File: config.mk
export PLATFORM = ihp-sg13g2
export DESIGN_NAME = alu_exec_ctrl
export DESIGN_NICKNAME = d
export VERILOG_FILES = /design/src/rtl/alu_exec_ctrl.sv
export SDC_FILE = /design/constraint.sdc
export NUM_CORES = 1
export LEC_CHECK = 0
export CORE_MARGIN = 25
export CORE_UTILIZATION = 50
export DETAILED_ROUTE_END_ITERATION = 10
export DONT_BUFFER_PORTS = 1
export GPL_TIMING_DRIVEN = 0
export PLACE_DENSITY_LB_ADDON = 0.05
export SLEW_MARGIN = 40
export SYNTH_ARGS = -nofsm -noshare
export SYNTH_HDL_FRONTEND = slang
export SYNTH_SLANG_ARGS = --single-unit
File: constraint.sdc
create_clock -name clk -period 1.5 [get_ports clk]
set_input_delay 0.15 -clock clk [delete_from_list [all_inputs] [get_ports clk]]
set_output_delay 0.15 -clock clk [all_outputs]
set_load 0.02 [all_outputs]
File: src/rtl/alu_exec_ctrl.sv
// Single-issue execute controller feeding an 8-bit ALU: IDLE -> EXEC -> WB per instruction.
// Optional immediate operand path enabled by defining ALU_EXEC_IMM_EN.
module alu_exec_ctrl (
  input  logic       clk,
  input  logic       rst,
  input  logic       instr_valid,
  input  logic [7:0] instr,
  input  logic [7:0] imm_data,
  output logic       instr_ready,
  input  logic       wr_en,
  input  logic [1:0] wr_sel,
  input  logic [7:0] wr_data,
  output logic [7:0] alu_a,
  output logic [7:0] alu_b,
  output logic [2:0] alu_op,
  input  logic [7:0] alu_res,
  input  logic       alu_c_out,
  input  logic       alu_zero,
  input  logic       alu_ovf,
  output logic [2:0] flags,
  output logic       done,
  input  logic [1:0] dbg_sel,
  output logic [7:0] dbg_data
);

  typedef enum logic [1:0] {
    ST_IDLE = 2'd0,
    ST_EXEC = 2'd1,
    ST_WB   = 2'd2
  } state_t;

  state_t     state_q, state_d;
  logic [7:0] regs_q [4];
  logic [7:0] regs_d [4];
  logic [1:0] dst_q, dst_d;
  logic [7:0] alu_a_q, alu_a_d;
  logic [7:0] alu_b_q, alu_b_d;
  logic [2:0] alu_op_q, alu_op_d;
  logic [7:0] res_q, res_d;
  logic [2:0] flg_q, flg_d;
  logic [2:0] flags_q, flags_d;
  logic       done_q, done_d;

  logic [2:0] instr_op;
  logic [1:0] instr_dst;
  logic [1:0] instr_src;
  logic [7:0] opnd_b;
  logic       accept;

  assign instr_op  = instr[7:5];
  assign instr_dst = instr[4:3];
  assign instr_src = instr[2:1];

`ifdef ALU_EXEC_IMM_EN
  assign opnd_b = instr[0] ? imm_data : regs_q[instr_src];
`else
  logic unused_imm;
  assign opnd_b     = regs_q[instr_src];
  assign unused_imm = ^{instr[0], imm_data};
`endif

  // Preload owns the IDLE cycle; ready also drops while reset is held.
  assign instr_ready = !rst && (state_q == ST_IDLE) && !wr_en;
  assign accept      = instr_valid && instr_ready;

  always_comb begin
    state_d  = state_q;
    dst_d    = dst_q;
    alu_a_d  = alu_a_q;
    alu_b_d  = alu_b_q;
    alu_op_d = alu_op_q;
    res_d    = res_q;
    flg_d    = flg_q;
    flags_d  = flags_q;
    done_d   = 1'b0;
    case (state_q)
      ST_IDLE: begin
        if (accept) begin
          dst_d    = instr_dst;
          alu_a_d  = regs_q[instr_dst];
          alu_b_d  = opnd_b;
          alu_op_d = instr_op;
          state_d  = ST_EXEC;
        end
      end
      ST_EXEC: begin
        res_d   = alu_res;
        flg_d   = {alu_c_out, alu_zero, alu_ovf};
        done_d  = 1'b1;
        state_d = ST_WB;
      end
      ST_WB: begin
        flags_d = flg_q;
        state_d = ST_IDLE;
      end
      default: state_d = ST_IDLE;
    endcase
  end

  always_comb begin
    for (int unsigned i = 0; i < 4; i++) begin
      regs_d[i] = regs_q[i];
    end
    if (state_q == ST_IDLE && wr_en) begin
      regs_d[wr_sel] = wr_data;
    end else if (state_q == ST_WB) begin
      regs_d[dst_q] = res_q;
    end
  end

  always_ff @(posedge clk) begin
    if (rst) begin
      state_q  <= ST_IDLE;
      dst_q    <= '0;
      alu_a_q  <= '0;
      alu_b_q  <= '0;
      alu_op_q <= '0;
      res_q    <= '0;
      flg_q    <= '0;
      flags_q  <= '0;
      done_q   <= 1'b0;
      for (int unsigned i = 0; i < 4; i++) begin
        regs_q[i] <= '0;
      end
    end else begin
      state_q  <= state_d;
      dst_q    <= dst_d;
      alu_a_q  <= alu_a_d;
      alu_b_q  <= alu_b_d;
      alu_op_q <= alu_op_d;
      res_q    <= res_d;
      flg_q    <= flg_d;
      flags_q  <= flags_d;
      done_q   <= done_d;
      for (int unsigned i = 0; i < 4; i++) begin
        regs_q[i] <= regs_d[i];
      end
    end
  end

  assign alu_a    = alu_a_q;
  assign alu_b    = alu_b_q;
  assign alu_op   = alu_op_q;
  assign flags    = flags_q;
  assign done     = done_q;
  assign dbg_data = regs_q[dbg_sel];

endmodule

==> impl_summary.txt, run 1 <==
----------------------------------------------------
[Synth]
  Prevailing post-synth register cell ... dfrbpq_1
  Synthesized-area fraction occupied by xor and xnor cells ... 0%
  Combined area of all synthesized cells ... between 7000 and 8000 µm²
  Compound-cell area share of the yosys netlist ... around 16%
  Fraction of the mapped netlist area in simple logic gates ... between 10 and 15%
  Largest family of logic cells by synthesized area ... compound AO/OA/AOI/OAI gates
  Synthesized netlist cell count ... 392
  Distinct cells, synth ... 27
  Portion of the post-synthesis area used by sequential elements ... 48.52%
  Synthesis warning total ... 1
  Mux cell area share after synthesis ... between 10 and 15%
  Syn_area_per_cell ... roughly 18 µm²
  Flop and latch count out of synthesis ... 70

[Global routing]
  First-pass GRT wire length ... around 24,000 µm
  GRT Overall Usage ... under 10%
  Remaining Overflow, GRT ... 0
  Metal3 track demand over resource in global routing ... approximately an eighth
  GRT Metal2 Usage ... 20.43%
  Pin count of the biggest net entering global routing ... 17
  Highest-utilization routing layer at the global route stage ... Metal2
  Global routing usage on Metal4 ... less than 1%
  Number of antenna violations at the first check in global routing ... 0
  Via count of the first global-routing pass ... 3,355

[Placed design]
  Count of port buffers added during placement ... 0
  Final HPWL DP ... approximately 13,000 µm
  Final GP Congestion ... 0.5004

[STA]
  Tightest slew margin relative to the limit ... between 80% and 90%
  Post-route fraction of the period consumed by the critical path ... 90.86%
  Final count of hold timing violations ... 0
  Worst-margin pin slew ... 0.4259 ns
  Setup Skew ... about 0.011 ns
  Setup total negative slack ... 0 ns
  Unrepaired setup endpoints after global routing ... no
  Final setup violation count ... 0
  Number of max-fanout violations in the final report ... 1
  Final worst path period need ... between 1 and 1.5 ns
  Max Clk Rate ... about 730 MHz
  Number of slew-limit violations in the final report ... 0

[Floorplan]
  Die Wd ... 168.9 µm
  Die Y-Extent ... approximately 170 µm
  Starting Density ... approximately half
  Total number of tap cells ... 0
  Core region area ... approximately 14,000 µm²
  Number of I/O pins ... 75
  Die Outline Area ... about 29,000 µm²
  Standard-cell rows ... 31

[Critical path]
  Destination of the worst register-to-register timing path ... regs_q[3][3]
  Category of the worst setup path launch point ... flip-flop
  Classification of the worst setup path ... flip-flop to flip-flop
  Path depth of the worst reg2reg path ... 8
  Worst reg-to-reg setup slack ... 0.14 ns
  Launch instance of the worst register-to-register path ... state_q[0]
  Critical path peak fanout ... 8
  CP endpoint kind ... flip-flop
  Data required time at the worst endpoint ... 1.69 ns
  CP Data Arrival Time ... ~1.6 ns

[Clock network]
  TritonCTS Sinks ... 70
  Maximum level of the CTS H-tree ... 4
  Insertion delay to the later sink of the worst-skew pair ... about 0.34 ns
  Clock root buffer master ... buf_4
  Maximum root-to-sink buffer count ... 2
  CTS clock-pin slew for the worst setup and hold paths ... about 0.030 ns
  Number of buffers added by the clock tree synthesis step ... 17
  Clock tree from TritonCTS ... built

[Drt]
  WL/cell ... between 20 and 30 µm
  Routed vias ... between 3,000 and 4,000
  Number of iterations in the first detailed-routing pass ... 5
  Drt total wl ... 16,010 µm
  DR vias/cell ... 6.148
  Detailed Route Iter0 Violations ... 281
  Antenna-violating nets left ... 0
  Residual DRC ... 0

[Power and ir drop]
  Power after layout ... approximately 0.0044 W
  Power density relative to cell area ... between 500 and 600 nW/µm²
  Leakage power total ... about 370 nW
  VDD IR-drop max ... around 5700 µV

[Hold path]
  Startpoint of the most critical hold path ... wr_data[1]
  Instance count along the most critical hold path ... 2
  Hold Crit Class ... input port to flip-flop
  Worst Hold End ... regs_q[2][1]

[Run status]
  Result of the run ... complete, but fails checks
  Violated checks ... fanout limit

[Finish]
  Synth-to-layout area growth ... 22.31%
  Ant. Diodes ... 0
  Layout Nets ... 574
  Proportion of layout cells with a drive suffix above 1 ... 9.276%

[Job]
  Max-cap violation count ... 0

----------------------------------------------------
per-layer routing:
layer / vias up / wire length [µm] / share of wire (%)
Metal1: 1683 / - / -
Metal2: 1485 / 8137 / 51
Metal3: 141 / 6789 / 42
Metal4: 5 / 1050 / 6.6
Metal5: - / 28 / 0.17
where the power goes:
part | internal [W] | switching, W
clock network | 0.000824 | 0.000543
logic | 0.000195 | 0.000177
registers | 0.00261 | 0.0000479
total | 0.00363 | 0.000768
worst max-delay path by stage:
stage                     depth (start not counted)       start      endpoint  slack (ns)
after floorplan                                   6  state_q[1]      dst_q[0]        0.48
after global placement                            6  state_q[0]      dst_q[0]        0.25
after detailed placement                          7  state_q[0]      alu_a[3]       0.006
after CTS                                         7  state_q[0]      dst_q[1]        0.01
after global routing                              8  state_q[0]  regs_q[3][0]        0.01
final                                             8  state_q[0]  regs_q[3][3]        0.14
Yosys cell counts (6+ instances only):
master    number  area, µm²
o21ai_1       34      308.4
mux4_1        24      914.5
inv_1         33      179.6
buf_1         15      108.9
buf_4          9      130.6
nand2_1       99      718.5
dfrbpq_1      70       3429
a221oi_1      32      464.5
a21oi_1       37      335.7
buf_8          6      141.5
worst max-delay path, cell delays in order (launching register included):
cell	delay, ns
dfrbpq_1	0.24
nor2_2	0.09
buf_8	0.09
nand4_1	0.12
buf_4	0.11
buf_1	0.16
and2_2	0.14
buf_8	0.08
a221oi_1	0.17
registers in the layout (all words and copies together), names as in the netlist:
signal,count
regs_q,32
alu_a,8
alu_b,8
res_q,8
alu_op,3
flags,3
flg_q,3
dst_q,2
state_q,2
done,1
placed cells by master, fill, tap and decap left out, types with 2 or more instances in the layout:
master         netlist  routed
a21oi_1             37      37
a221oi_1            32      32
and2_1               2       2
and2_2               2       2
buf_1               15      34
buf_2                4       8
buf_4                9      11
buf_8                6      22
dfrbpq_1            70      70
dlygate4sd3_1        0      27
inv_1               33      43
mux4_1              24      24
nand2_1             99      99
nand2b_1             4       4
nand3_1              2       2
nand3b_1             2       2
nand4_1              2       2
nor2_1               2       2
nor2b_2              2       2
o21ai_1             34      34
or2_1                4       4
tiehi                1      70
cell type report:
| cell class | count | area (µm²) |
|---|---|---|
| fill | 730 | 5193 |
| multi-input combinational | 253 | 3026 |
| tie | 70 | 508.0 |
| sequential | 70 | 3429 |
| clock inverter | 10 | 54.43 |
| inverter | 34 | 186.9 |
| timing repair buffer | 51 | 629.6 |
| clock buffer | 17 | 391.9 |
| buffer | 34 | 417.3 |
kinds of logic (layout without fill, tap and decap cells):
group	after synthesis	count (layout)
AOI/OAI and AO/OA	103	103
buffers and inverters	68	146
DFF	70	70
muxes	24	24
other	1	70
and+or+nand+nor	126	126
through the flow:
step	hold WS [ns]	cells	util (%)	instance area, µm²	setup WS [ns]
floorplan	0.2558	461	-	7568	0.4757
global placement	0.2583	461	54.69	7568	0.2487
detailed placement	0.2609	483	55.85	7728	0.006384
CTS	0.00005415	532	61.67	8533	0.009738
global route	0.0003060	539	62.47	8644	0.01183
finish	0.01445	539	62.47	8644	0.1371
repair_timing:
item | 4_1_cts | 5_1_grt
setup buffers | 0 | 1
hold buffers | 22 | 5
hold endpoints to repair | 29 | 7
setup endpoints to repair | 0 | 16
resized for setup | 0 | 4
Note: power is estimated with default switching activity, not from simulation.
==> run 2, diff against run 1 <==
--- a/config.mk
+++ b/config.mk
@@ -11,6 +11,7 @@
 export DONT_BUFFER_PORTS = 1
 export GPL_TIMING_DRIVEN = 0
 export PLACE_DENSITY_LB_ADDON = 0.05
+export SKIP_CTS_REPAIR_TIMING = 1
 export SLEW_MARGIN = 40
 export SYNTH_ARGS = -nofsm -noshare
 export SYNTH_HDL_FRONTEND = slang
==> constraint.sdc (replaced) <==
create_clock -name clk -period 1.5 [get_ports clk]
set_input_delay 0 -clock clk [delete_from_list [all_inputs] [get_ports clk]]
set_output_delay 0 -clock clk [all_outputs]
set_load 0.02 [all_outputs]
==> run 2 against run 1 <==
The flow still finishes with violations (fanout limit); global-route usage shrank 0.20 points; worst hold slack gained 0.017 ns; die area is the same; largest cell class unchanged; largest power group unchanged; highest routed layer unchanged.
==> impl_summary.txt, run 2 (synthesis results as in run 1) <==
----------------------------------------------------
[STA]
  Final count of hold timing violations ... 0 (unchanged)
  Post-route fraction of the period consumed by the critical path ... 91.25% (was 90.86%)
  Setup total negative slack ... 0 ns (unchanged)
  Number of slew-limit violations in the final report ... 0 (unchanged)
  Setup Skew ... 0.005876 ns (was 0.01094 ns)
  Tightest slew margin relative to the limit ... 82.46% (was 83.02%)
  Worst-margin pin slew ... 0.4398 ns (was 0.4259 ns)
  Final setup violation count ... 0 (unchanged)
  Number of max-fanout violations in the final report ... 1 (unchanged)
  Final worst path period need ... 1.369 ns (was 1.363 ns)
  Max Clk Rate ... 730.6 MHz (was 733.8 MHz)

[Floorplan]
  Die Outline Area ... 28,520 µm² (unchanged)
  Die Wd ... 168.9 µm (unchanged)
  Standard-cell rows ... 31 (unchanged)
  Starting Density ... 51.08% (unchanged)
  Number of I/O pins ... 75 (unchanged)
  Total number of tap cells ... 0 (unchanged)
  Die Y-Extent ... 168.9 µm (unchanged)
  Core region area ... 13,840 µm² (unchanged)

[Drt]
  Drt total wl ... 15,760 µm (was 16,010 µm)
  Detailed Route Iter0 Violations ... 239 (was 281)
  WL/cell ... 29.24 µm (was 29.69 µm)
  Number of iterations in the first detailed-routing pass ... 5 (unchanged)
  Antenna-violating nets left ... 0 (unchanged)
  Residual DRC ... 0 (unchanged)
  Routed vias ... 3,274 (was 3,314)
  DR vias/cell ... 6.074 (was 6.148)

[Clock network]
  TritonCTS Sinks ... 70 (unchanged)
  Maximum root-to-sink buffer count ... 2 (unchanged)
  Number of buffers added by the clock tree synthesis step ... 17 (unchanged)
  Maximum level of the CTS H-tree ... 4 (unchanged)
  Clock root buffer master ... buf_4 (unchanged)
  CTS clock-pin slew for the worst setup and hold paths ... 0.03 ns (about the same)
  Clock tree from TritonCTS ... built (unchanged)
  Insertion delay to the later sink of the worst-skew pair ... 0.33 ns (was 0.34 ns)

[Finish]
  Synth-to-layout area growth ... 22.29% (was 22.31%)
  Number of filler cells placed in the layout ... 731 (was 730)
  Commonest non-fill, non-tap cells in the layout ... nand2_1 (99), dfrbpq_1 (70), tiehi (70), inv_1 (43), a21oi_1 (37) (unchanged)
  Design area ... 8642 µm² (was 8644 µm²)
  Layout Nets ... 574 (unchanged)
  Top reg by flops ... regs_q (unchanged)
  Core utilization of the finished layout ... 62.46% (was 62.47%)
  Proportion of layout cells with a drive suffix above 1 ... 9.091% (was 9.276%)
  Ant. Diodes ... 0 (unchanged)
  Most common library cell in the layout ignoring fill and taps ... nand2_1 (unchanged)
  Number of flip-flops in the largest register ... 32 (unchanged)
  Final non-filler cell total ... 539 (unchanged)

[Global routing]
  First-pass GRT wire length ... 23,820 µm (was 24,490 µm)
  Number of antenna violations at the first check in global routing ... 0 (unchanged)
  Remaining Overflow, GRT ... 0 (unchanged)
  Via count of the first global-routing pass ... 3,267 (was 3,355)
  GRT Overall Usage ... 7.711% (was 7.915%)
  Pin count of the biggest net entering global routing ... 17 (unchanged)

[Critical path]
  Slowest stage delay, CP ... 0.25 ns (was 0.24 ns)
  Count of buffer and inverter cells on the critical path ... 4 (unchanged)
  Kind of cell adding the most delay to the critical path ... buffers and inverters (unchanged)
  Path depth of the worst reg2reg path ... 8 (unchanged)
  Crit path cell chain ... nor2_2 > buf_8 > nand4_1 > buf_4 > buf_1 > and2_2 > buf_8 > a221oi_1 (unchanged)
  Destination of the worst register-to-register timing path ... regs_q[3][3] (unchanged)
  Cell occurring most often along the worst timing path ... buf_8 (unchanged)
  CP endpoint kind ... flip-flop (unchanged)
  Cell with the largest stage delay on the worst path ... dfrbpq_1 (unchanged)
  Worst reg-to-reg setup slack ... 0.13 ns (was 0.14 ns)
  Category of the worst setup path launch point ... flip-flop (unchanged)
  CP Data Arrival Time ... 1.55 ns (about the same)
  Critical path peak fanout ... 8 (unchanged)
  Data required time at the worst endpoint ... 1.68 ns (was 1.69 ns)
  Launch instance of the worst register-to-register path ... state_q[0] (unchanged)
  Classification of the worst setup path ... flip-flop to flip-flop (unchanged)

[Hold path]
  Hold Crit Class ... input port to flip-flop (unchanged)
  Worst Hold End ... regs_q[1][7] (was regs_q[2][1])
  Startpoint of the most critical hold path ... wr_sel[0] (was wr_data[1])
  Instance count along the most critical hold path ... 4 (was 2)

[Placed design]
  Count of port buffers added during placement ... 0 (unchanged)
  Final GP Congestion ... 0.5004 (unchanged)
  Standard cell area after detailed placement ... 7728 µm² (unchanged)
  Cell total after placement ... 483 (unchanged)
  Final HPWL DP ... 12,560 µm (unchanged)

[Run status]
  Violated checks ... fanout limit (unchanged)
  Result of the run ... complete, but fails checks (unchanged)

[Power and ir drop]
  VDD IR-drop max ... 5735 µV (was 5715 µV)
  Leakage power total ... 366.9 nW (was 367.4 nW)
  Power density relative to cell area ... 509.2 nW/µm² (was 508.8 nW/µm²)
  Power after layout ... 0.004401 W (was 0.004398 W)

[Job]
  Max-cap violation count ... 0 (unchanged)

----------------------------------------------------
## run 2: metrics by stage
step	setup slack, ns	hold WS [ns]
floorplan	0.4757	0.1058
global placement	0.2487	0.1083
detailed placement	0.006384	0.1109
CTS	0.009738	-0.2495
global route	-0.0006750	0.01123
finish	0.1312	0.03095
## run 2: layer usage
layer | part of all wire [%] | GRT usage (%) | routed length, µm
Metal2 | 52 | 19.51 | 8166
Metal4 | 4.7 | 0.3318 | 741
Metal5 | 0.44 | 0 | 70
Metal3 | 43 | 11.89 | 6779
## run 2: worst max-delay path by stage
stage | slack [ns] | cells after the start | start | to
after CTS | 0.01 | 7 | state_q[0] | dst_q[1]
after global placement | 0.25 | 6 | state_q[0] | dst_q[0]
after floorplan | 0.48 | 6 | state_q[1] | dst_q[0]
final | 0.13 | 8 | state_q[0] | regs_q[3][3]
after global routing | -0.0007 | 7 | state_q[0] | alu_a[2]
after detailed placement | 0.006 | 7 | state_q[0] | alu_a[3]
## run 2: worst register-to-register path: stages (launching register included)
cell and delay [ns]:
dfrbpq_1 0.25, nor2_2 0.09, buf_8 0.10, nand4_1 0.13
buf_4 0.11, buf_1 0.16, and2_2 0.14, buf_8 0.08
a221oi_1 0.17
## run 2: area by class of cell
type	instances	area (µm²)	share of cell area (%)
clock buffers	17	391.9	4.535
inverters	34	186.9	2.162
clock inverters	10	54.43	0.6299
flip-flops and latches	70	3429	39.68
multi-input cells	253	3026	35.02
repair buffers	51	627.8	7.264
plain buffers	34	417.3	4.829
tie cells	70	508.0	5.879
## run 2: report_power, final
group	internal (W)	switching [W]	total, W
sequential	0.00261	0.0000483	0.00266
clock	0.000823	0.000544	0.00137
combinational	0.000194	0.000180	0.000375
